<file path="config.mk">
export PLATFORM = ihp-sg13g2
export DESIGN_NAME = sseg_scan_ctrl
export DESIGN_NICKNAME = d
export VERILOG_FILES = /design/src/rtl/sseg_pkg.sv /design/src/rtl/seg_glyph.sv /design/src/rtl/sseg_scan_ctrl.sv
export SDC_FILE = /design/constraint.sdc
export NUM_CORES = 1
export LEC_CHECK = 0
export BUFFER_PORTS_ARGS = -buffer_cell sg13g2_buf_4
export CAP_MARGIN = 20
export CORE_MARGIN = 18
export CORE_UTILIZATION = 44
export CTS_CLUSTER_SIZE = 8
export DETAILED_ROUTE_END_ITERATION = 7
export PLACE_DENSITY = 0.68
export SYNTH_ARGS = -nofsm -noshare
export SYNTH_HDL_FRONTEND = slang
export SYNTH_SLANG_ARGS = --single-unit
</file>
<file path="constraint.sdc">
create_clock -name clk -period 1.1 [get_ports clk]
set_input_delay 0.055 -clock clk [delete_from_list [all_inputs] [get_ports clk]]
set_output_delay 0.055 -clock clk [all_outputs]
set_load 0.005 [all_outputs]
</file>
<file path="src/rtl/sseg_pkg.sv">
// Shared constants for the seven-segment display path.
// Glyphs are active-low, bit6..bit0 = a,b,c,d,e,f,g.
// No logic; constants only.
package sseg_pkg;

  // Segment bit positions within a 7-bit cathode word.
  localparam int SEG_BIT_A = 6;
  localparam int SEG_BIT_B = 5;
  localparam int SEG_BIT_C = 4;
  localparam int SEG_BIT_D = 3;
  localparam int SEG_BIT_E = 2;
  localparam int SEG_BIT_F = 1;
  localparam int SEG_BIT_G = 0;

  // All segments dark.
  localparam logic [6:0] SEG_OFF = 7'h7F;

  // Digit glyphs 0..9.
  localparam logic [6:0] GLYPH_0 = 7'b0000001;
  localparam logic [6:0] GLYPH_1 = 7'b1001111;
  localparam logic [6:0] GLYPH_2 = 7'b0010010;
  localparam logic [6:0] GLYPH_3 = 7'b0000110;
  localparam logic [6:0] GLYPH_4 = 7'b1001100;
  localparam logic [6:0] GLYPH_5 = 7'b0100100;
  localparam logic [6:0] GLYPH_6 = 7'b0100000;
  localparam logic [6:0] GLYPH_7 = 7'b0001111;
  localparam logic [6:0] GLYPH_8 = 7'b0000000;
  localparam logic [6:0] GLYPH_9 = 7'b0000100;

  // Hex letter glyphs A..F.
  localparam logic [6:0] GLYPH_A = 7'b0001000;
  localparam logic [6:0] GLYPH_B = 7'b1100000;
  localparam logic [6:0] GLYPH_C = 7'b0110001;
  localparam logic [6:0] GLYPH_D = 7'b1000010;
  localparam logic [6:0] GLYPH_E = 7'b0110000;
  localparam logic [6:0] GLYPH_F = 7'b0111000;

endpackage

</file>
<file path="src/rtl/seg_glyph.sv">
// Combinational 4-bit code to active-low seven-segment glyph decoder.
// Latency: 0 cycles (pure combinational).
// No flow control; suppress or BCD codes 10-15 yield a dark glyph.
module seg_glyph
  import sseg_pkg::*;
(
  input  logic [3:0] code,
  input  logic       hex_mode,
  input  logic       suppress,
  output logic [6:0] glyph
);

  // Look up the glyph; letters only exist in hex mode.
  always_comb begin
    glyph = SEG_OFF;
    if (!suppress) begin
      case (code)
        4'h0: glyph = GLYPH_0;
        4'h1: glyph = GLYPH_1;
        4'h2: glyph = GLYPH_2;
        4'h3: glyph = GLYPH_3;
        4'h4: glyph = GLYPH_4;
        4'h5: glyph = GLYPH_5;
        4'h6: glyph = GLYPH_6;
        4'h7: glyph = GLYPH_7;
        4'h8: glyph = GLYPH_8;
        4'h9: glyph = GLYPH_9;
        4'hA: glyph = hex_mode ? GLYPH_A : SEG_OFF;
        4'hB: glyph = hex_mode ? GLYPH_B : SEG_OFF;
        4'hC: glyph = hex_mode ? GLYPH_C : SEG_OFF;
        4'hD: glyph = hex_mode ? GLYPH_D : SEG_OFF;
        4'hE: glyph = hex_mode ? GLYPH_E : SEG_OFF;
        4'hF: glyph = hex_mode ? GLYPH_F : SEG_OFF;
        default: glyph = SEG_OFF;
      endcase
    end
  end

endmodule

</file>
<file path="src/rtl/sseg_scan_ctrl.sv">
// N-digit seven-segment scan controller with blanking guard and frame snapshot.
// Latency: 1 cycle from (pre_cnt, idx, snapshot) to pins; snapshot lit BLANK_CYC+1 after capture.
// No backpressure; free-running scan, inputs sampled once per frame.
module sseg_scan_ctrl
  import sseg_pkg::*;
#(
  parameter int N_DIGITS    = 4,
  parameter int REFRESH_DIV = 50000,
  parameter int BLANK_CYC   = 1000,
  parameter int ACTIVE_LOW  = 1
) (
  input  logic                  clk,
  input  logic                  rst_n,
  input  logic [4*N_DIGITS-1:0] digits_in,
  input  logic [N_DIGITS-1:0]   dp_in,
  input  logic [N_DIGITS-1:0]   digit_en,
  input  logic                  hex_mode,
  input  logic                  lz_suppress,
  output logic [N_DIGITS-1:0]   an,
  output logic [6:0]            cath,
  output logic                  dp,
  output logic                  frame_start
);

  localparam int PW = $clog2(REFRESH_DIV);
  localparam int IW = $clog2(N_DIGITS);
  localparam logic [PW-1:0] PRE_LAST  = PW'(REFRESH_DIV - 1);
  localparam logic [PW-1:0] PRE_BLANK = PW'(BLANK_CYC);
  localparam logic [IW-1:0] IDX_FIRST = IW'(N_DIGITS - 1);

  // Polarity mask: 1 when pins are active-high and internal levels must flip.
  localparam logic INV = (ACTIVE_LOW == 0);
  localparam logic [N_DIGITS-1:0] AN_OFF   = {N_DIGITS{~INV}};
  localparam logic [6:0]          CATH_OFF = SEG_OFF ^ {7{INV}};
  localparam logic                DP_OFF   = ~INV;

  logic [PW-1:0]         pre_cnt;
  logic [IW-1:0]         idx;
  logic [4*N_DIGITS-1:0] snap_digits;
  logic [N_DIGITS-1:0]   snap_dp;
  logic [N_DIGITS-1:0]   snap_en;
  logic                  snap_hex;
  logic                  snap_lz;

  logic                  capture;
  logic                  blank;
  logic                  zero_run;
  logic [N_DIGITS-1:0]   sup_mask;
  logic [3:0]            cur_code;
  logic                  cur_sup;
  logic [6:0]            cur_glyph;
  logic [N_DIGITS-1:0]   an_act;
  logic [6:0]            cath_low;
  logic                  dp_act;

  assign capture  = (pre_cnt == '0) && (idx == IDX_FIRST);
  assign blank    = (pre_cnt < PRE_BLANK);
  assign cur_code = snap_digits[{idx, 2'b00} +: 4];
  assign cur_sup  = sup_mask[idx];

  // Prescaler and slot index: leftmost digit first, stepping down each slot.
  always_ff @(posedge clk or negedge rst_n) begin
    if (!rst_n) begin
      pre_cnt <= '0;
      idx     <= IDX_FIRST;
    end else if (pre_cnt == PRE_LAST) begin
      pre_cnt <= '0;
      idx     <= (idx == '0) ? IDX_FIRST : idx - 1'b1;
    end else begin
      pre_cnt <= pre_cnt + 1'b1;
    end
  end

  // Frame-coherent snapshot of all display inputs at the start of each frame.
  always_ff @(posedge clk or negedge rst_n) begin
    if (!rst_n) begin
      snap_digits <= '0;
      snap_dp     <= '0;
      snap_en     <= '0;
      snap_hex    <= 1'b0;
      snap_lz     <= 1'b0;
    end else if (capture) begin
      snap_digits <= digits_in;
      snap_dp     <= dp_in;
      snap_en     <= digit_en;
      snap_hex    <= hex_mode;
      snap_lz     <= lz_suppress;
    end
  end

  // Leading-zero mask: a digit stays suppressed while it and all digits left of it are bare zeros.
  always_comb begin
    zero_run = snap_lz;
    sup_mask = '0;
    for (int k = N_DIGITS - 1; k >= 1; k--) begin
      zero_run    = zero_run && (snap_digits[4*k +: 4] == 4'd0) && !snap_dp[k];
      sup_mask[k] = zero_run;
    end
  end

  seg_glyph u_glyph (
    .code     (cur_code),
    .hex_mode (snap_hex),
    .suppress (cur_sup),
    .glyph    (cur_glyph)
  );

  // Slot output in internal polarity: dark during the guard, else strobe the enabled anode.
  always_comb begin
    an_act   = '0;
    cath_low = SEG_OFF;
    dp_act   = 1'b0;
    if (!blank) begin
      an_act[idx] = snap_en[idx];
      cath_low    = cur_glyph;
      dp_act      = snap_dp[idx] & ~cur_sup;
    end
  end

  // Output registers with pin polarity applied.
  always_ff @(posedge clk or negedge rst_n) begin
    if (!rst_n) begin
      an          <= AN_OFF;
      cath        <= CATH_OFF;
      dp          <= DP_OFF;
      frame_start <= 1'b0;
    end else begin
      an          <= an_act ^ AN_OFF;
      cath        <= cath_low ^ {7{INV}};
      dp          <= dp_act ^ DP_OFF;
      frame_start <= capture;
    end
  end

endmodule

</file>
<file path="ihp-sg13g2_excerpts/config.mk">
# Excerpt of ihp-sg13g2/config.mk
# The design's config.mk overrides what is set with ?=.
export DONT_USE_CELLS += \
sg13g2_lgcp_1 \
sg13g2_sighold \
sg13g2_slgcp_1 \
sg13g2_dfrbp_2
export CORE_MARGIN ?= 17.5
export PLACE_DENSITY ?= 0.65
export MIN_ROUTING_LAYER    ?= Metal2
export MAX_ROUTING_LAYER    ?= Metal5
</file>
<file path="ihp-sg13g2_excerpts/tech.lef">
# Excerpt of ihp-sg13g2/lef/sg13g2_tech.lef
LAYER Metal2
  TYPE ROUTING ;
  DIRECTION VERTICAL ;
  PITCH 0.48 ;
  WIDTH 0.20 ;
END Metal2
LAYER Metal3
  TYPE ROUTING ;
  DIRECTION HORIZONTAL ;
  PITCH 0.42 ;
  WIDTH 0.20 ;
END Metal3
LAYER Metal4
  TYPE ROUTING ;
  DIRECTION VERTICAL ;
  PITCH 0.48 ;
  WIDTH 0.20 ;
END Metal4
LAYER Metal5
  TYPE ROUTING ;
  DIRECTION HORIZONTAL ;
  PITCH 0.42 ;
  WIDTH 0.20 ;
END Metal5
# Excerpt of ihp-sg13g2/lef/sg13g2_stdcell.lef
SITE CoreSite
  CLASS CORE ;
  SIZE 0.48 BY 3.78 ;
END CoreSite
</file>
<file path="ihp-sg13g2_excerpts/setRC.tcl">
# Excerpt of ihp-sg13g2/setRC.tcl
# Resistance in kohm and capacitance in pF, per um of wire. Final timing uses extracted values instead.
set_layer_rc -layer Metal2 -resistance 2.53519E-03 -capacitance 1.69121E-04
set_layer_rc -layer Metal3 -resistance 1.54329E-03 -capacitance 1.82832E-04
set_layer_rc -layer Metal4 -resistance 6.31424E-04 -capacitance 1.66454E-04
set_layer_rc -layer Metal5 -resistance 6.84051E-04 -capacitance 8.57431E-05
set_wire_rc -signal -resistance 2.07259E-03 -capacitance 1.73072E-04
set_wire_rc -clock -resistance 2.48603E-03 -capacitance 1.44812E-04
</file>
<file path="ihp-sg13g2_excerpts/cells.lib">
/* An excerpt, not the whole library; the values are those that the flow read. It holds, for a
   selection of cell families, the type with the most instances after synthesis (run 1). It also
   covers part of the worst setup path after layout (run 1). Some of that path's arcs have their
   delay table, with only the index points near the path's slews and loads. Of an arc's conditions,
   only those that set its delay on the path are kept. Further tables are examples, with their first
   few index points only. Everything else is left out. */
/* ihp-sg13g2/lib/sg13g2_stdcell_typ_1p20V_25C.lib */
library (sg13g2_stdcell_typ_1p20V_25C) {
  delay_model : table_lookup;
  capacitive_load_unit (1,pf);
  leakage_power_unit : "1pW";
  time_unit : "1ns";
  voltage_unit : "1V";
  input_threshold_pct_fall : 50;
  input_threshold_pct_rise : 50;
  nom_temperature : 25;
  nom_voltage : 1.2;
  output_threshold_pct_fall : 50;
  output_threshold_pct_rise : 50;
  slew_lower_threshold_pct_fall : 20;
  slew_lower_threshold_pct_rise : 20;
  slew_upper_threshold_pct_fall : 80;
  slew_upper_threshold_pct_rise : 80;
  operating_conditions (sg13g2_stdcell_typ_1p20V_25C) {
    process : 1;
    temperature : 25;
    voltage : 1.2;
  }
  power_lut_template (POWER_7x7ds1) {
    variable_1 : input_transition_time;
    variable_2 : total_output_net_capacitance;
  }
  lu_table_template (TIMING_DELAY_7x7ds1) {
    variable_1 : input_net_transition;
    variable_2 : total_output_net_capacitance;
  }
  power_lut_template (passive_POWER_7x1ds1) {
    variable_1 : input_transition_time;
  }
  cell (sg13g2_buf_2) {
    area : 9.072;
    pin (X) {
      direction : "output";
      function : "A";
      timing () {
        related_pin : "A";
        timing_sense : positive_unate;
        timing_type : combinational;
        cell_fall (TIMING_DELAY_7x7ds1) {
          index_1 ("0.0186, 0.0966, 0.174, 0.3294");
          index_2 ("0.001, 0.0468");
          values ( \
            "0.0610477, 0.122568", \
            "0.0973287, 0.160149", \
            "0.121182, 0.185907", \
            "0.154834, 0.224317" \
          );
        }
      }
    }
    pin (A) {
      direction : "input";
      capacitance : 0.00261926;
    }
  }
  cell (sg13g2_dfrbpq_1) {
    area : 48.9888;
    cell_leakage_power : 510.516;
    pin (Q) {
      direction : "output";
      function : "IQ";
    }
    pin (CLK) {
      direction : "input";
      capacitance : 0.00276968;
      internal_power () {
        rise_power (passive_POWER_7x1ds1) {
          index_1 ("0.0186, 0.0966");
          values ( \
            "0.0110468, 0.0106605" \
          );
        }
      }
    }
    pin (D) {
      direction : "input";
      capacitance : 0.00141962;
    }
    pin (RESET_B) {
      direction : "input";
      capacitance : 0.00508666;
    }
    ff (IQ,IQN) {
      clear : "RESET_B'";
      clocked_on : "CLK";
      next_state : "D";
    }
  }
  cell (sg13g2_dfrbpq_2) {
    area : 50.8032;
    pin (Q) {
      direction : "output";
      function : "IQ";
      timing () {
        related_pin : "CLK";
        timing_sense : non_unate;
        timing_type : rising_edge;
        cell_rise (TIMING_DELAY_7x7ds1) {
          index_1 ("0.0186, 0.0966");
          index_2 ("0.001, 0.0468, 0.078");
          values ( \
            "0.167479, 0.239245, 0.282804", \
            "0.205028, 0.276785, 0.320311" \
          );
        }
      }
    }
    pin (CLK) {
      direction : "input";
      capacitance : 0.00277906;
    }
    pin (D) {
      direction : "input";
      capacitance : 0.00142328;
    }
    pin (RESET_B) {
      direction : "input";
      capacitance : 0.00513072;
    }
    ff (IQ,IQN) {
      clear : "RESET_B'";
      clocked_on : "CLK";
      next_state : "D";
    }
  }
  cell (sg13g2_inv_1) {
    area : 5.4432;
    cell_leakage_power : 63.0032;
    pin (Y) {
      direction : "output";
      function : "!(A)";
    }
    pin (A) {
      direction : "input";
      capacitance : 0.00286745;
    }
  }
  cell (sg13g2_mux2_1) {
    area : 18.144;
    cell_leakage_power : 246.339;
    pin (X) {
      direction : "output";
      function : "(!S*A0)+(S*A1)";
      internal_power () {
        related_pin : "S";
        rise_power (POWER_7x7ds1) {
          index_1 ("0.0186, 0.0966, 0.174");
          index_2 ("0.001, 0.0234");
          values ( \
            "0.00907677, 0.00945737", \
            "0.00898543, 0.00934673", \
            "0.00895423, 0.00924473" \
          );
        }
      }
    }
    pin (A0) {
      direction : "input";
      capacitance : 0.00278055;
    }
    pin (A1) {
      direction : "input";
      capacitance : 0.00288461;
    }
    pin (S) {
      direction : "input";
      capacitance : 0.00505031;
    }
  }
  cell (sg13g2_mux4_1) {
    area : 38.1024;
    pin (X) {
      direction : "output";
      function : "(A0*(!S0*!S1))+(A1*(S0*!S1))+(A2*(!S0*S1))+(A3*(S0*S1))";
      timing () {
        related_pin : "S0";
        timing_sense : negative_unate;
        timing_type : combinational;
        when : "(A2 * !A3 * S1)";
        cell_fall (TIMING_DELAY_7x7ds1) {
          index_1 ("0.0186, 0.0966");
          index_2 ("0.0234, 0.039");
          values ( \
            "0.275779, 0.316005", \
            "0.315231, 0.355565" \
          );
        }
      }
    }
    pin (A0) {
      direction : "input";
      capacitance : 0.0027824;
    }
    pin (A1) {
      direction : "input";
      capacitance : 0.00275974;
    }
    pin (A2) {
      direction : "input";
      capacitance : 0.00278105;
    }
    pin (A3) {
      direction : "input";
      capacitance : 0.00284281;
    }
    pin (S0) {
      direction : "input";
      capacitance : 0.00824878;
    }
    pin (S1) {
      direction : "input";
      capacitance : 0.00501805;
    }
  }
  cell (sg13g2_nand2_1) {
    area : 7.2576;
    cell_leakage_power : 81.2456;
    pin (Y) {
      direction : "output";
      function : "!(A*B)";
    }
    pin (A) {
      direction : "input";
      capacitance : 0.00288593;
    }
    pin (B) {
      direction : "input";
      capacitance : 0.00297812;
    }
  }
  cell (sg13g2_nor2_1) {
    area : 7.2576;
    cell_leakage_power : 82.9235;
    pin (Y) {
      direction : "output";
      function : "!(A+B)";
    }
    pin (A) {
      direction : "input";
      capacitance : 0.00304068;
    }
    pin (B) {
      direction : "input";
      capacitance : 0.00291906;
    }
  }
  cell (sg13g2_nor3_2) {
    area : 16.3296;
    pin (Y) {
      direction : "output";
      function : "!(A+B+C)";
      timing () {
        related_pin : "C";
        timing_sense : negative_unate;
        timing_type : combinational;
        cell_fall (TIMING_DELAY_7x7ds1) {
          index_1 ("0.0966, 0.174, 0.3294");
          index_2 ("0.001, 0.0468");
          values ( \
            "0.0433905, 0.121461", \
            "0.0543906, 0.156197", \
            "0.0677191, 0.208145" \
          );
        }
      }
    }
    pin (A) {
      direction : "input";
      capacitance : 0.00575969;
    }
    pin (B) {
      direction : "input";
      capacitance : 0.0057518;
    }
    pin (C) {
      direction : "input";
      capacitance : 0.00557185;
    }
  }
}
</file>
* Cells and area after synthesis (run 1), for the excerpt's cell types
** Instances and area
- dfrbpq_1 :: number 57, area of all instances 2792.4 um^2
- mux2_1 :: number 24, area of all instances 435.5 um^2
- inv_1 :: number 20, area of all instances 108.9 um^2
- nand2_1 :: number 17, area of all instances 123.4 um^2
- nor2_1 :: number 12, area of all instances 87.1 um^2
- mux4_1 :: number 5, area of all instances 190.5 um^2
- buf_2 :: number 4, area of all instances 36.3 um^2
- other types (23) :: number 96, area of all instances 1114.0 um^2
- all cells :: number 235, area of all instances 4887.9 um^2

* Worst setup path after layout (run 1), arc by arc
Loads are pin plus wire capacitance. Wire resistance can move a delay away from a plain table lookup.
** Start of the path
- Kind :: reg-to-reg
- Clock arrival at the launching flip-flop :: 0.3291 ns
** Arc by arc
- dfrbpq_2 :: timing arc CLK -> Q, edges rise -> rise, input wire delay 0.0000 ns, input transition 0.0305 ns, load 0.0358 pF, arc delay 0.2273 ns, output arrival 0.5563 ns
- mux4_1 :: timing arc S0 -> X, edges rise -> fall, input wire delay 0.0007 ns, input transition 0.0830 ns, load 0.0307 pF, arc delay 0.3267 ns, output arrival 0.8838 ns
- buf_2 :: timing arc A -> X, edges fall -> fall, input wire delay 0.0005 ns, input transition 0.1194 ns, load 0.0090 pF, arc delay 0.1155 ns, output arrival 0.9998 ns
- xnor2_1 :: timing arc B -> Y, edges fall -> rise, input wire delay 0.0000 ns, input transition 0.0300 ns, load 0.0090 pF, arc delay 0.0991 ns, output arrival 1.0989 ns
- nor3_2 :: timing arc C -> Y, edges rise -> fall, input wire delay 0.0001 ns, input transition 0.1017 ns, load 0.0174 pF, arc delay 0.0724 ns, output arrival 1.1715 ns
- nor4_2 :: timing arc A -> Y, edges fall -> rise, input wire delay 0.0002 ns, input transition 0.0523 ns, load 0.0042 pF, arc delay 0.1412 ns, output arrival 1.3129 ns
** End of the path
- Arrival :: 1.3130 ns
- Data required time :: 1.2921 ns
- Path slack :: -0.0209 ns

==> results by group, run 1 <==
STA
  • Slew of the pin with the lowest slew margin: approximately 0.21 ns
  • Final Hold Violating Endpoints: 0
  • RSZ-0062 raised after global routing: true
  • Setup violators final: 3
  • Final Skew: ~0.0061 ns
  • Min Clock Period, post-route: between 1 and 1.5 ns
  • Slew HR: 0.915
  • Pins over their fanout limit: 1
  • Slew Viols, Final: 0
  • Fmax: 892 MHz
  • Final period utilization: 1.02
  • Setup ws final: -0.0209 ns

Layout
  • Layout fillers: slightly above 500
  • Share of layout cells above drive strength 1: 0.296
  • Final non-filler cell area: 7090 µm²
  • N_diodes: 0
  • Area Growth Syn to Fin: 45.1%
  • Fin nets: about 410

Logic synthesis
  • Share of the yosys chip area belonging to registers: 0.571
  • XOR/XNOR share of the synthesized area: 0.0535
  • Complex-gate fraction of the synthesized area: 0.0315
  • Syn Nets: 263
  • Post-synthesis simple-gate area fraction: 0.167
  • Post-synthesis mux area share: 0.128
  • Cells after Synth: around 240
  • Mapped cell area: around 4900 µm²
  • Mean post-synth cell area: between 20 and 25 µm²
  • Seq cells post-synth: 57
  • Synthesis Warnings: 1
  • Post-synth top flop: dfrbpq_1
  • Largest family of logic cells by synthesized area: simple AND/OR/NAND/NOR gates
  • Unique masters post-synth: 30

Place
  • Pre-CTS WS: -0.0571 ns
  • RePlAce Congestion: slightly below 0.5
  • Port Buffers: 40
  • HPWL after DPL: 6.42 mm
  • Post-DP Area: around 5900 µm²

Route
  • Routed WL per cell: around 24 µm
  • WL Metal4: approximately 200 µm
  • Metal2 Wirelength: approximately 5.2 mm
  • Post-Route WL: roughly 9.3 mm
  • Via count: 2178
  • Via density: approximately 5.6
  • Final ANT Viol Nets: 0
  • Residual DRC: 0
  • First-pass detailed-route iteration total: 4
  • Initial DRC count: roughly 120
  • Metal3 WL post-DR: roughly 3.8 mm

CTS
  • Worst-skew pair later-pin latency: 0.33 ns
  • Num Clock Sinks: 57
  • H-tree depth: 4
  • Clk root buf: buf_4
  • Cts bufs inserted: 17
  • Max Buffers Root-to-Sink: 2
  • Clock transition at the registers of the reported paths: 0.03 ns
  • CTS tree: done

Die
  • Die Wd: 141 µm
  • Placeable Area: between 10000 and 15000 µm²
  • Die H: around 140 µm
  • # IOs: roughly 40
  • Initial cell density of the core: 0.456
  • Die footprint: 20000 µm²
  • Taps Inserted: 0
  • Row Count: 27

Outcome
  • Violated checks: fanout limit, setup timing
  • Status: finished with violations

GRT
  • Total GRT Usage: 0.0680
  • Vias in the first global route: 2350
  • Initial antenna violation count: 0
  • Largest net degree at the start of global routing: 17
  • First-pass GRT wire length: ~15 mm
  • Grt total ovfl: 0

Setup path
  • RR Endpoint: cath[6]
  • CP Launch Point: idx[0]
  • CP Capture Type: flop
  • Worst-path cell chain: mux4_1 -> buf_2 -> xnor2_1 -> nor3_2 -> nor4_2
  • RR Startpoint: idx[0]
  • Crit Path Class: reg -> reg
  • Crit path to: cath[6]
  • Worst reg2reg path depth: 5
  • Critical Path Max Stage Delay: about 0.33 ns
  • Critical path depth: 5
  • Crit path launch type: flop
  • Critical Path Fanout Max: 6
  • CP delay by family, top: multiplexers
  • R2R setup slack: -0.02 ns
  • Crit path DAT: ~1.3 ns
  • Data required time at the worst endpoint: roughly 1.3 ns
  • CP bufs+invs: 1
  • CP max-delay cell: mux4_1

Pwr
  • PwrDens: just under 700 nW/µm²
  • Peak supply drop: roughly 9 mV
  • Leak: roughly 290 nW

Worst hold path
  • Worst Hold Class: reg -> reg

Flow run
  • Max Cap Viol: 0
==> worst register-to-register path, delay by kind of cell, from the launching register on <==
kind	cells	stage delay [ns]
multiplexers	1	0.33
AND/OR/NAND/NOR	2	0.21
flip-flops	1	0.23
XOR/XNOR	1	0.10
buffers and inverters	1	0.12
==> worst min-delay path by stage <==
stage                startpoint         end  slack (ns)  cells after the start
finish               snap_en[3]       an[3]        0.27                      2
global route           hex_mode    snap_hex        0.26                      4
CTS                    hex_mode    snap_hex        0.26                      4
detailed placement  digit_en[1]  snap_en[1]        0.23                      3
global placement       hex_mode    snap_hex        0.22                      3
floorplan                 rst_n       an[0]        0.15                      0
==> report_power, final <==
| group | switching, mW | internal [mW] |
|---|---|---|
| registers | 0.0223 | 2.80 |
| clock network | 0.619 | 1.11 |
| logic | 0.0982 | 0.165 |
| total | 0.740 | 4.08 |
==> cell families (layout without fill, tap and decap cells) <==
family,after synthesis,count (layout)
buffers and inverters,29,183
AO/OA/AOI/OAI,15,15
multiplexers,29,29
flip-flops,57,57
AND/OR/NAND/NOR,87,87
XOR/XNOR,18,18
==> what timing repair did <==
| action | 4_1_cts | 5_1_grt |
|---|---|---|
| endpoints found under the setup margin | 30 | 38 |
| pin swaps | 2 | 21 |
| resized for setup | 8 | 34 |
| setup buffers | 2 | 6 |
| hold endpoints to repair | 28 | 0 |
| hold buffers | 27 | 0 |
==> per-stage QoR <==
stage	std cells	setup TNS [ns]	power, mW	util	hold slack (ns)
2_1_floorplan	235	0	2.92	-	0.151
3_3_place_gp	330	-0.513	3.03	0.551	0.219
3_5_place_dp	330	-1.20	3.04	0.551	0.235
4_1_cts	383	0	4.83	0.637	0.261
5_1_grt	389	-0.832	4.99	0.661	0.257
6_report	389	-0.0546	4.82	0.661	0.273
==> flip-flops by register name (all words and copies together), names as in the netlist, 2 cells and up <==
signal	count
snap_dp	4
snap_en	4
snap_digits	16
idx	2
pre_cnt	16
cath	7
an	4
==> layout make-up <==
| cell class | count | area [µm²] | area share |
|---|---|---|---|
| flip-flops and latches | 57 | 2810 | 0.396 |
| repair buffers | 139 | 1730 | 0.245 |
| multi-input cells | 149 | 2010 | 0.284 |
| clock buffers | 17 | 392 | 0.0552 |
| clock inverters | 7 | 38.1 | 0.00537 |
| inverters | 20 | 111 | 0.0156 |
==> layer usage <==
metal | part of all wire | track usage | vias to the layer above
Metal2 | 0.56 | 0.180 | 975
Metal5 | 0 | 0 | -
Metal3 | 0.41 | 0.0999 | 32
Metal4 | 0.022 | 0.00164 | 0
Metal1 | - | - | 1171
==> cell usage after synthesis (6+ instances only) <==
library cell  count  area share
mux2_1           24       0.089
nor3_1           11       0.020
dfrbpq_1         57        0.57
o21ai_1           6       0.011
nand3_1           8       0.015
nor2_1           12       0.018
xnor2_1          11       0.033
nand4_1           6       0.013
nor4_1            9       0.020
inv_1            20       0.022
xor2_1            7       0.021
nand2_1          17       0.025
==> cell usage in the layout, fill, tap and decap left out, drive strengths merged, types with 3 or more instances in the layout <==
master and instances:
buf 129, dfrbpq 57, dlygate4sd3 27, inv 27, mux2 24, nand2 17
nor2 15, xnor2 11, nor4 11, nor3 11, nand3 8, xor2 7
o21ai 6, nand4 6, mux4 5, a21oi 5, nor2b 4, nand2b 4
and2 3, or2 3
Note: power is estimated with default switching activity, not from simulation.
==> run 2: changes to the inputs <==
Settings changed: SKIP_CTS_REPAIR_TIMING set to 1.
==> run 2 against run 1 <==
The run still ends with fanout limit, setup timing unresolved. Combinational power decreased by 2%. Fmax increased by 0.36%. Via count decreased by 0.83%. Critical path type unchanged. Largest power group unchanged.
==> results by group, run 2 (synthesis results as in run 1) <==
Outcome
  • Status: finished with violations
  • Violated checks: fanout limit, setup timing

Layout
  • N_diodes: 0 (unchanged)
  • Layout fillers: 495 (-2.4%)
  • Area Growth Syn to Fin: 43.3%
  • Share of layout cells above drive strength 1: 0.268 (-0.0276)
  • Final non-filler cell area: 7000 µm² (-1.3%)
  • Most frequent cells in the layout: dfrbpq_1, buf_1, buf_4
  • Fin nets: 411 (-0.24%)
  • Top Registers: pre_cnt: 16 flops, snap_digits: 16 flops, cath: 7 flops

STA
  • Final period utilization: 1.02 (-0.00364)
  • Final Hold Violating Endpoints: 0 (unchanged)
  • Final Skew: 0.00388 ns (-0.00222 ns)
  • TNS Setup: -0.0295 ns (+0.0251 ns)
  • Slew HR: 0.916 (+0.000968)
  • Min Clock Period, post-route: 1.12 ns (-0.00400 ns)
  • Slew of the pin with the lowest slew margin: 0.210 ns (-0.00243 ns)
  • Fmax: 895 MHz (+0.36%)
  • RSZ-0062 raised after global routing: true
  • Pins over their fanout limit: 1 (unchanged)
  • Setup violators final: 4 (+1)
  • Slew Viols, Final: 0 (unchanged)
  • Setup ws final: -0.0169 ns (+0.00400 ns)
  • Hold_ws: 0.270 ns (-0.00342 ns)

GRT
  • Vias in the first global route: 2223 (-5.4%)
  • Total GRT Usage: 0.0625 (-0.00544)
  • Grt total ovfl: 0 (unchanged)
  • Largest net degree at the start of global routing: 17 (unchanged)
  • First-pass GRT wire length: 13.7 mm (-7.5%)
  • Initial antenna violation count: 0 (unchanged)

Route
  • Metal3 WL post-DR: 3.81 mm (-0.63%)
  • Via density: 5.57 (-0.57%)
  • Final ANT Viol Nets: 0 (unchanged)
  • First-pass detailed-route iteration total: 4 (unchanged)
  • Post-Route WL: 8.96 mm (-3.4%)
  • Initial DRC count: 120 (+1.7%)
  • WL Metal4: 197 µm (-3.4%)
  • Residual DRC: 0 (unchanged)
  • Metal2 Wirelength: 4.95 mm (-5.5%)
  • Via count: 2160 (-0.83%)
  • Routed WL per cell: 23.1 µm (-3.2%)

Setup path
  • R2R setup slack: -0.02 ns (about the same)
  • Data required time at the worst endpoint: 1.31 ns (+0.02 ns)
  • Crit Path Class: reg -> reg
  • CP max-delay cell: dfrbpq_2
  • Worst-path cell chain: nand3_1 -> buf_2 -> nor4_2 -> nand4_1 -> xor2_1 -> nor2_2
  • Critical Path Fanout Max: 3 (-3)
  • Critical Path Max Stage Delay: 0.20 ns (-0.13 ns)
  • Crit path DAT: 1.33 ns (+0.02 ns)
  • CP Capture Type: flop
  • Crit path launch type: flop

Die
  • Row Count: 27 (unchanged)
  • Die footprint: 20000 µm² (unchanged)
  • Die Wd: 141 µm (unchanged)
  • Initial cell density of the core: 0.456 (unchanged)
  • # IOs: 41 (unchanged)
  • Taps Inserted: 0 (unchanged)
  • Die H: 141 µm (unchanged)
  • Placeable Area: 10700 µm² (unchanged)

CTS
  • Clock transition at the registers of the reported paths: 0.03 ns (about the same)
  • Cts bufs inserted: 17 (unchanged)
  • CTS tree: done
  • H-tree depth: 4 (unchanged)
  • Clk root buf: buf_4
  • Worst-skew pair later-pin latency: 0.33 ns (about the same)
  • Max Buffers Root-to-Sink: 2 (unchanged)
  • Num Clock Sinks: 57 (unchanged)

Pwr
  • Flop pwr share: 0.587 (about the same)
  • Switching power: 0.731 mW (-1.2%)
  • Internal power: 4.08 mW (about the same)
  • Switching part of the total power: 0.152 (-0.00156)
  • Leak: 295 nW (+2.8%)
  • Power share of the clock group: 0.359 (about the same)
  • PwrDens: 687 nW/µm² (+1.1%)
  • Peak supply drop: 8.40 mV (-7.2%)
  • Tot Pwr: 4.81 mW (-0.18%)
  • Comb power frac: 0.054 (about the same)

Place
  • Port Buffers: 40 (unchanged)
  • HPWL after DPL: 6.42 mm (unchanged)
  • Post-DP Area: 5910 µm² (unchanged)
  • Pre-CTS WS: -0.0571 ns (unchanged)
  • RePlAce Congestion: 0.482 (unchanged)

Flow run
  • Max Cap Viol: 0 (unchanged)

Worst hold path
  • Worst Hold Class: reg -> reg
==> run 2: changes by cell type in the layout (fill, tap and decap cells not counted), moves of 2 or more <==
| cell | before | now |
|---|---|---|
| nor4_1 | 0 | 3 |
| nor4_2 | 11 | 8 |
| nor3_1 | 8 | 10 |
| nor3_2 | 3 | 1 |
==> run 2: final timing paths <==
kind                       startpoint               to  depth (start not counted)
hold / removal             snap_en[3]            an[3]                          2
hold reg to reg            snap_en[3]            an[3]                          2
min in group asynchronous       rst_n  snap_digits[13]                          2
max in group asynchronous       rst_n       pre_cnt[2]                          4
setup reg to reg           pre_cnt[7]      pre_cnt[15]                          6
setup / recovery           pre_cnt[7]      pre_cnt[15]                          6
==> run 2: per-stage QoR <==
stage | util | cells
3_3_place_gp | 0.551 | 330
4_1_cts | 0.591 | 354
5_1_grt | 0.653 | 388
3_5_place_dp | 0.551 | 330
6_report | 0.653 | 388
2_1_floorplan | - | 235
==> run 2: layout make-up <==
| type | instances | area (µm²) | share of cell area |
|---|---|---|---|
| Sequential cell | 57 | 2810 | 0.401 |
| Multi-Input combinational cell | 149 | 1950 | 0.278 |
| Timing Repair Buffer | 138 | 1710 | 0.244 |
| Clock buffer | 17 | 392 | 0.0560 |
| Inverter | 20 | 112 | 0.0161 |
| Clock inverter | 7 | 38.1 | 0.00544 |
==> run 2: critical path, delay by kind of cell, from the launching register on <==
kind                   cells  cell delay [ns]
XOR/XNOR                   1             0.14
flip-flops                 1             0.20
AND/OR/NAND/NOR            4             0.54
buffers and inverters      1             0.13
==> run 2: power by group through the flow <==
| stage | clock, mW | sequential (mW) | combinational (mW) |
|---|---|---|---|
| after CTS | 1.75 | 2.82 | 0.188 |
| after floorplan | 0 | 2.84 | 0.0747 |
| after global placement | 0 | 2.85 | 0.184 |
| final | 1.73 | 2.83 | 0.259 |
| after detailed placement | 0 | 2.85 | 0.187 |
| after global routing | 1.86 | 2.83 | 0.282 |
==> run 2: routing by layer <==
layer	vias to the layer above	share of wire	track usage
Metal5	-	0	0
Metal4	0	0.022	0
Metal3	35	0.43	0.101
Metal2	953	0.55	0.156
Metal1	1172	-	-
==> run 3: changes to the inputs <==
Settings changed: PLACE_DENSITY 0.68 to 0.65, SETUP_SLACK_MARGIN set to 0.02.
Clock period 1.1 ns to 1.3 ns, I/O delays scaled along.
==> run 3 against run 2 <==
The run ends with fanout limit unresolved. Combinational power decreased by 25%. Global-route usage decreased by 0.32 points. Count of clock-buffer cells in the layout unchanged. Non-clock buffer count decreased by 45. Total power decreased by 16%. Die area unchanged. Sequential cell count unchanged. Clock power decreased by 16%. Critical endpoint is now cath[2].
==> results by group, run 3 (synthesis results as in run 1) <==
Outcome
  • Status: finished with violations
  • Violated checks: fanout limit

CTS
  • Cts bufs inserted: 17 (unchanged)
  • Num Clock Sinks: 57 (unchanged)
  • H-tree depth: 4 (unchanged)
  • Max Buffers Root-to-Sink: 2 (unchanged)
  • Clk root buf: buf_4
  • Clock transition at the registers of the reported paths: 0.03 ns (about the same)
  • CTS tree: done
  • Worst-skew pair later-pin latency: 0.33 ns (about the same)

Route
  • Via count: 1990 (-7.9%)
  • Residual DRC: 0 (unchanged)
  • Final ANT Viol Nets: 0 (unchanged)
  • Routed WL per cell: 23.7 µm (+2.5%)
  • Via density: 5.80 (+4.2%)
  • Initial DRC count: 153 (+28%)
  • First-pass detailed-route iteration total: 4 (unchanged)
  • Post-Route WL: 8.12 mm (-9.4%)

Setup path
  • Worst-path cell chain: buf_2 -> mux4_1 -> buf_1 -> nor2_1 -> a221oi_1 -> nor3_1
  • CP delay by family, top: buffers and inverters
  • Crit path launch type: flop
  • Critical Path Fanout Max: 8 (+5)
  • Crit path DAT: 1.40 ns (+0.07 ns)
  • Worst reg2reg path depth: 6 (unchanged)
  • Critical path depth: 6 (unchanged)
  • Critical Path Max Stage Delay: 0.24 ns (+0.04 ns)
  • CP bufs+invs: 2 (+1)
  • Crit Path Class: reg -> reg
  • CP Capture Type: flop
  • Data required time at the worst endpoint: 1.50 ns (+0.19 ns)
  • CP max-delay cell: dfrbpq_2

Pwr
  • Leak: 317 nW (+7.4%)
  • Peak supply drop: 6.27 mV (-25%)
  • PwrDens: 622 nW/µm² (-9.4%)

GRT
  • Grt total ovfl: 0 (unchanged)
  • Vias in the first global route: 2064 (-7.2%)
  • Total GRT Usage: 0.0593 (-0.00320)
  • Largest net degree at the start of global routing: 17 (unchanged)
  • First-pass GRT wire length: 12.8 mm (-6.3%)
  • Initial antenna violation count: 0 (unchanged)

STA
  • Slew Viols, Final: 0 (unchanged)
  • Setup violators final: 0 (-4)
  • Final Hold Violating Endpoints: 0 (unchanged)
  • Hold_ws: 0.283 ns (+0.0129 ns)
  • Slew HR: 0.898 (-0.0181)
  • RSZ-0062 raised after global routing: true
  • Min Clock Period, post-route: 1.20 ns (+0.0815 ns)
  • Slew of the pin with the lowest slew margin: 0.256 ns (+0.0455 ns)
  • Final Skew: 0.00485 ns (+0.000967 ns)
  • Fmax: 834 MHz (-6.8%)
  • Pins over their fanout limit: 1 (unchanged)
  • Final period utilization: 0.922 (-0.0935)

Layout
  • Top Registers: pre_cnt: 16 flops, snap_digits: 16 flops, cath: 7 flops
  • Share of layout cells above drive strength 1: 0.222 (-0.0465)
  • Multi-input gate area: 1870 µm² (-3.9%)
  • Fin nets: 366 (-11%)
  • Fin util: 0.606 (-0.0465)
  • Most frequent cells in the layout: dfrbpq_1, buf_4, inv_1, dlygate4sd3_1, mux2_1
  • Most common cell after layout, fill and taps aside: dfrbpq_1
  • Area Growth Syn to Fin: 33.1%
  • N_diodes: 0 (unchanged)
  • Layout fillers: 527 (+6.5%)
  • Register area: 2800 µm² (-0.32%)

Die
  • Placeable Area: 10700 µm² (unchanged)
  • Row Count: 27 (unchanged)
  • Taps Inserted: 0 (unchanged)
  • Initial cell density of the core: 0.456 (unchanged)
  • Die H: 141 µm (unchanged)
  • Die Wd: 141 µm (unchanged)
  • # IOs: 41 (unchanged)
  • Die footprint: 20000 µm² (unchanged)

Place
  • HPWL after DPL: 6.01 mm (-6.3%)
  • Port Buffers: 40 (unchanged)
  • RePlAce Congestion: 0.476 (-1.4%)

Worst hold path
  • Hold path depth: 4 (+2)
  • Worst Hold Class: in -> reg

Flow run
  • Max Cap Viol: 0 (unchanged)
## run 3: final cells by class
class / count / area share
clock buffers: 17 / 0.0603
clock inverters: 7 / 0.00586
inverters: 20 / 0.0167
multi-input cells: 149 / 0.288
flip-flops and latches: 57 / 0.430
repair buffers: 93 / 0.200
## run 3: worst reg2reg max path, delay by kind of cell, from the launching register on
kind / cells / stage delay [ns]
DFF: 1 / 0.24
and+or+nand+nor: 2 / 0.21
AOI/OAI and AO/OA: 1 / 0.10
buffers and inverters: 2 / 0.31
muxes: 1 / 0.19
## run 3: path summary, 6_finish.rpt
| check | from | endpoint | slack [ns] |
|---|---|---|---|
| hold reg to reg | snap_en[3] | an[3] | 0.29 |
| setup reg to reg | idx[0] | cath[2] | 0.10 |
| max in group asynchronous | rst_n | cath[2] | 0.54 |
| hold / removal | digit_en[1] | snap_en[1] | 0.28 |
| setup / recovery | idx[0] | cath[2] | 0.10 |
| min in group asynchronous | rst_n | pre_cnt[0] | 0.31 |
## run 3: through the flow
step | cell area [µm²] | worst slack, ns | TNS, ns | cells | total power [mW]
finish | 6500 | 0.102 | 0 | 343 | 4.05
global route | 6500 | 0.00229 | 0 | 343 | 4.17
CTS | 6050 | -0.0109 | -0.0211 | 316 | 4.02
detailed placement | 5620 | -0.00279 | -0.00279 | 292 | 2.56
global placement | 5620 | 0.0401 | 0 | 292 | 2.56
floorplan | 4890 | 0.186 | 0 | 235 | 2.47
## run 3: metal layers
layer,wire [µm],track usage,vias up
Metal3,3700,0.0989,42
Metal5,0,0,-
Metal4,184,0,0
Metal1,-,-,1072
Metal2,4230,0.143,876
## run 3: power breakdown
group	internal (mW)	switching [mW]	total, mW
sequential	2.37	0.0215	2.39
combinational	0.126	0.0682	0.195
clock	0.941	0.519	1.46
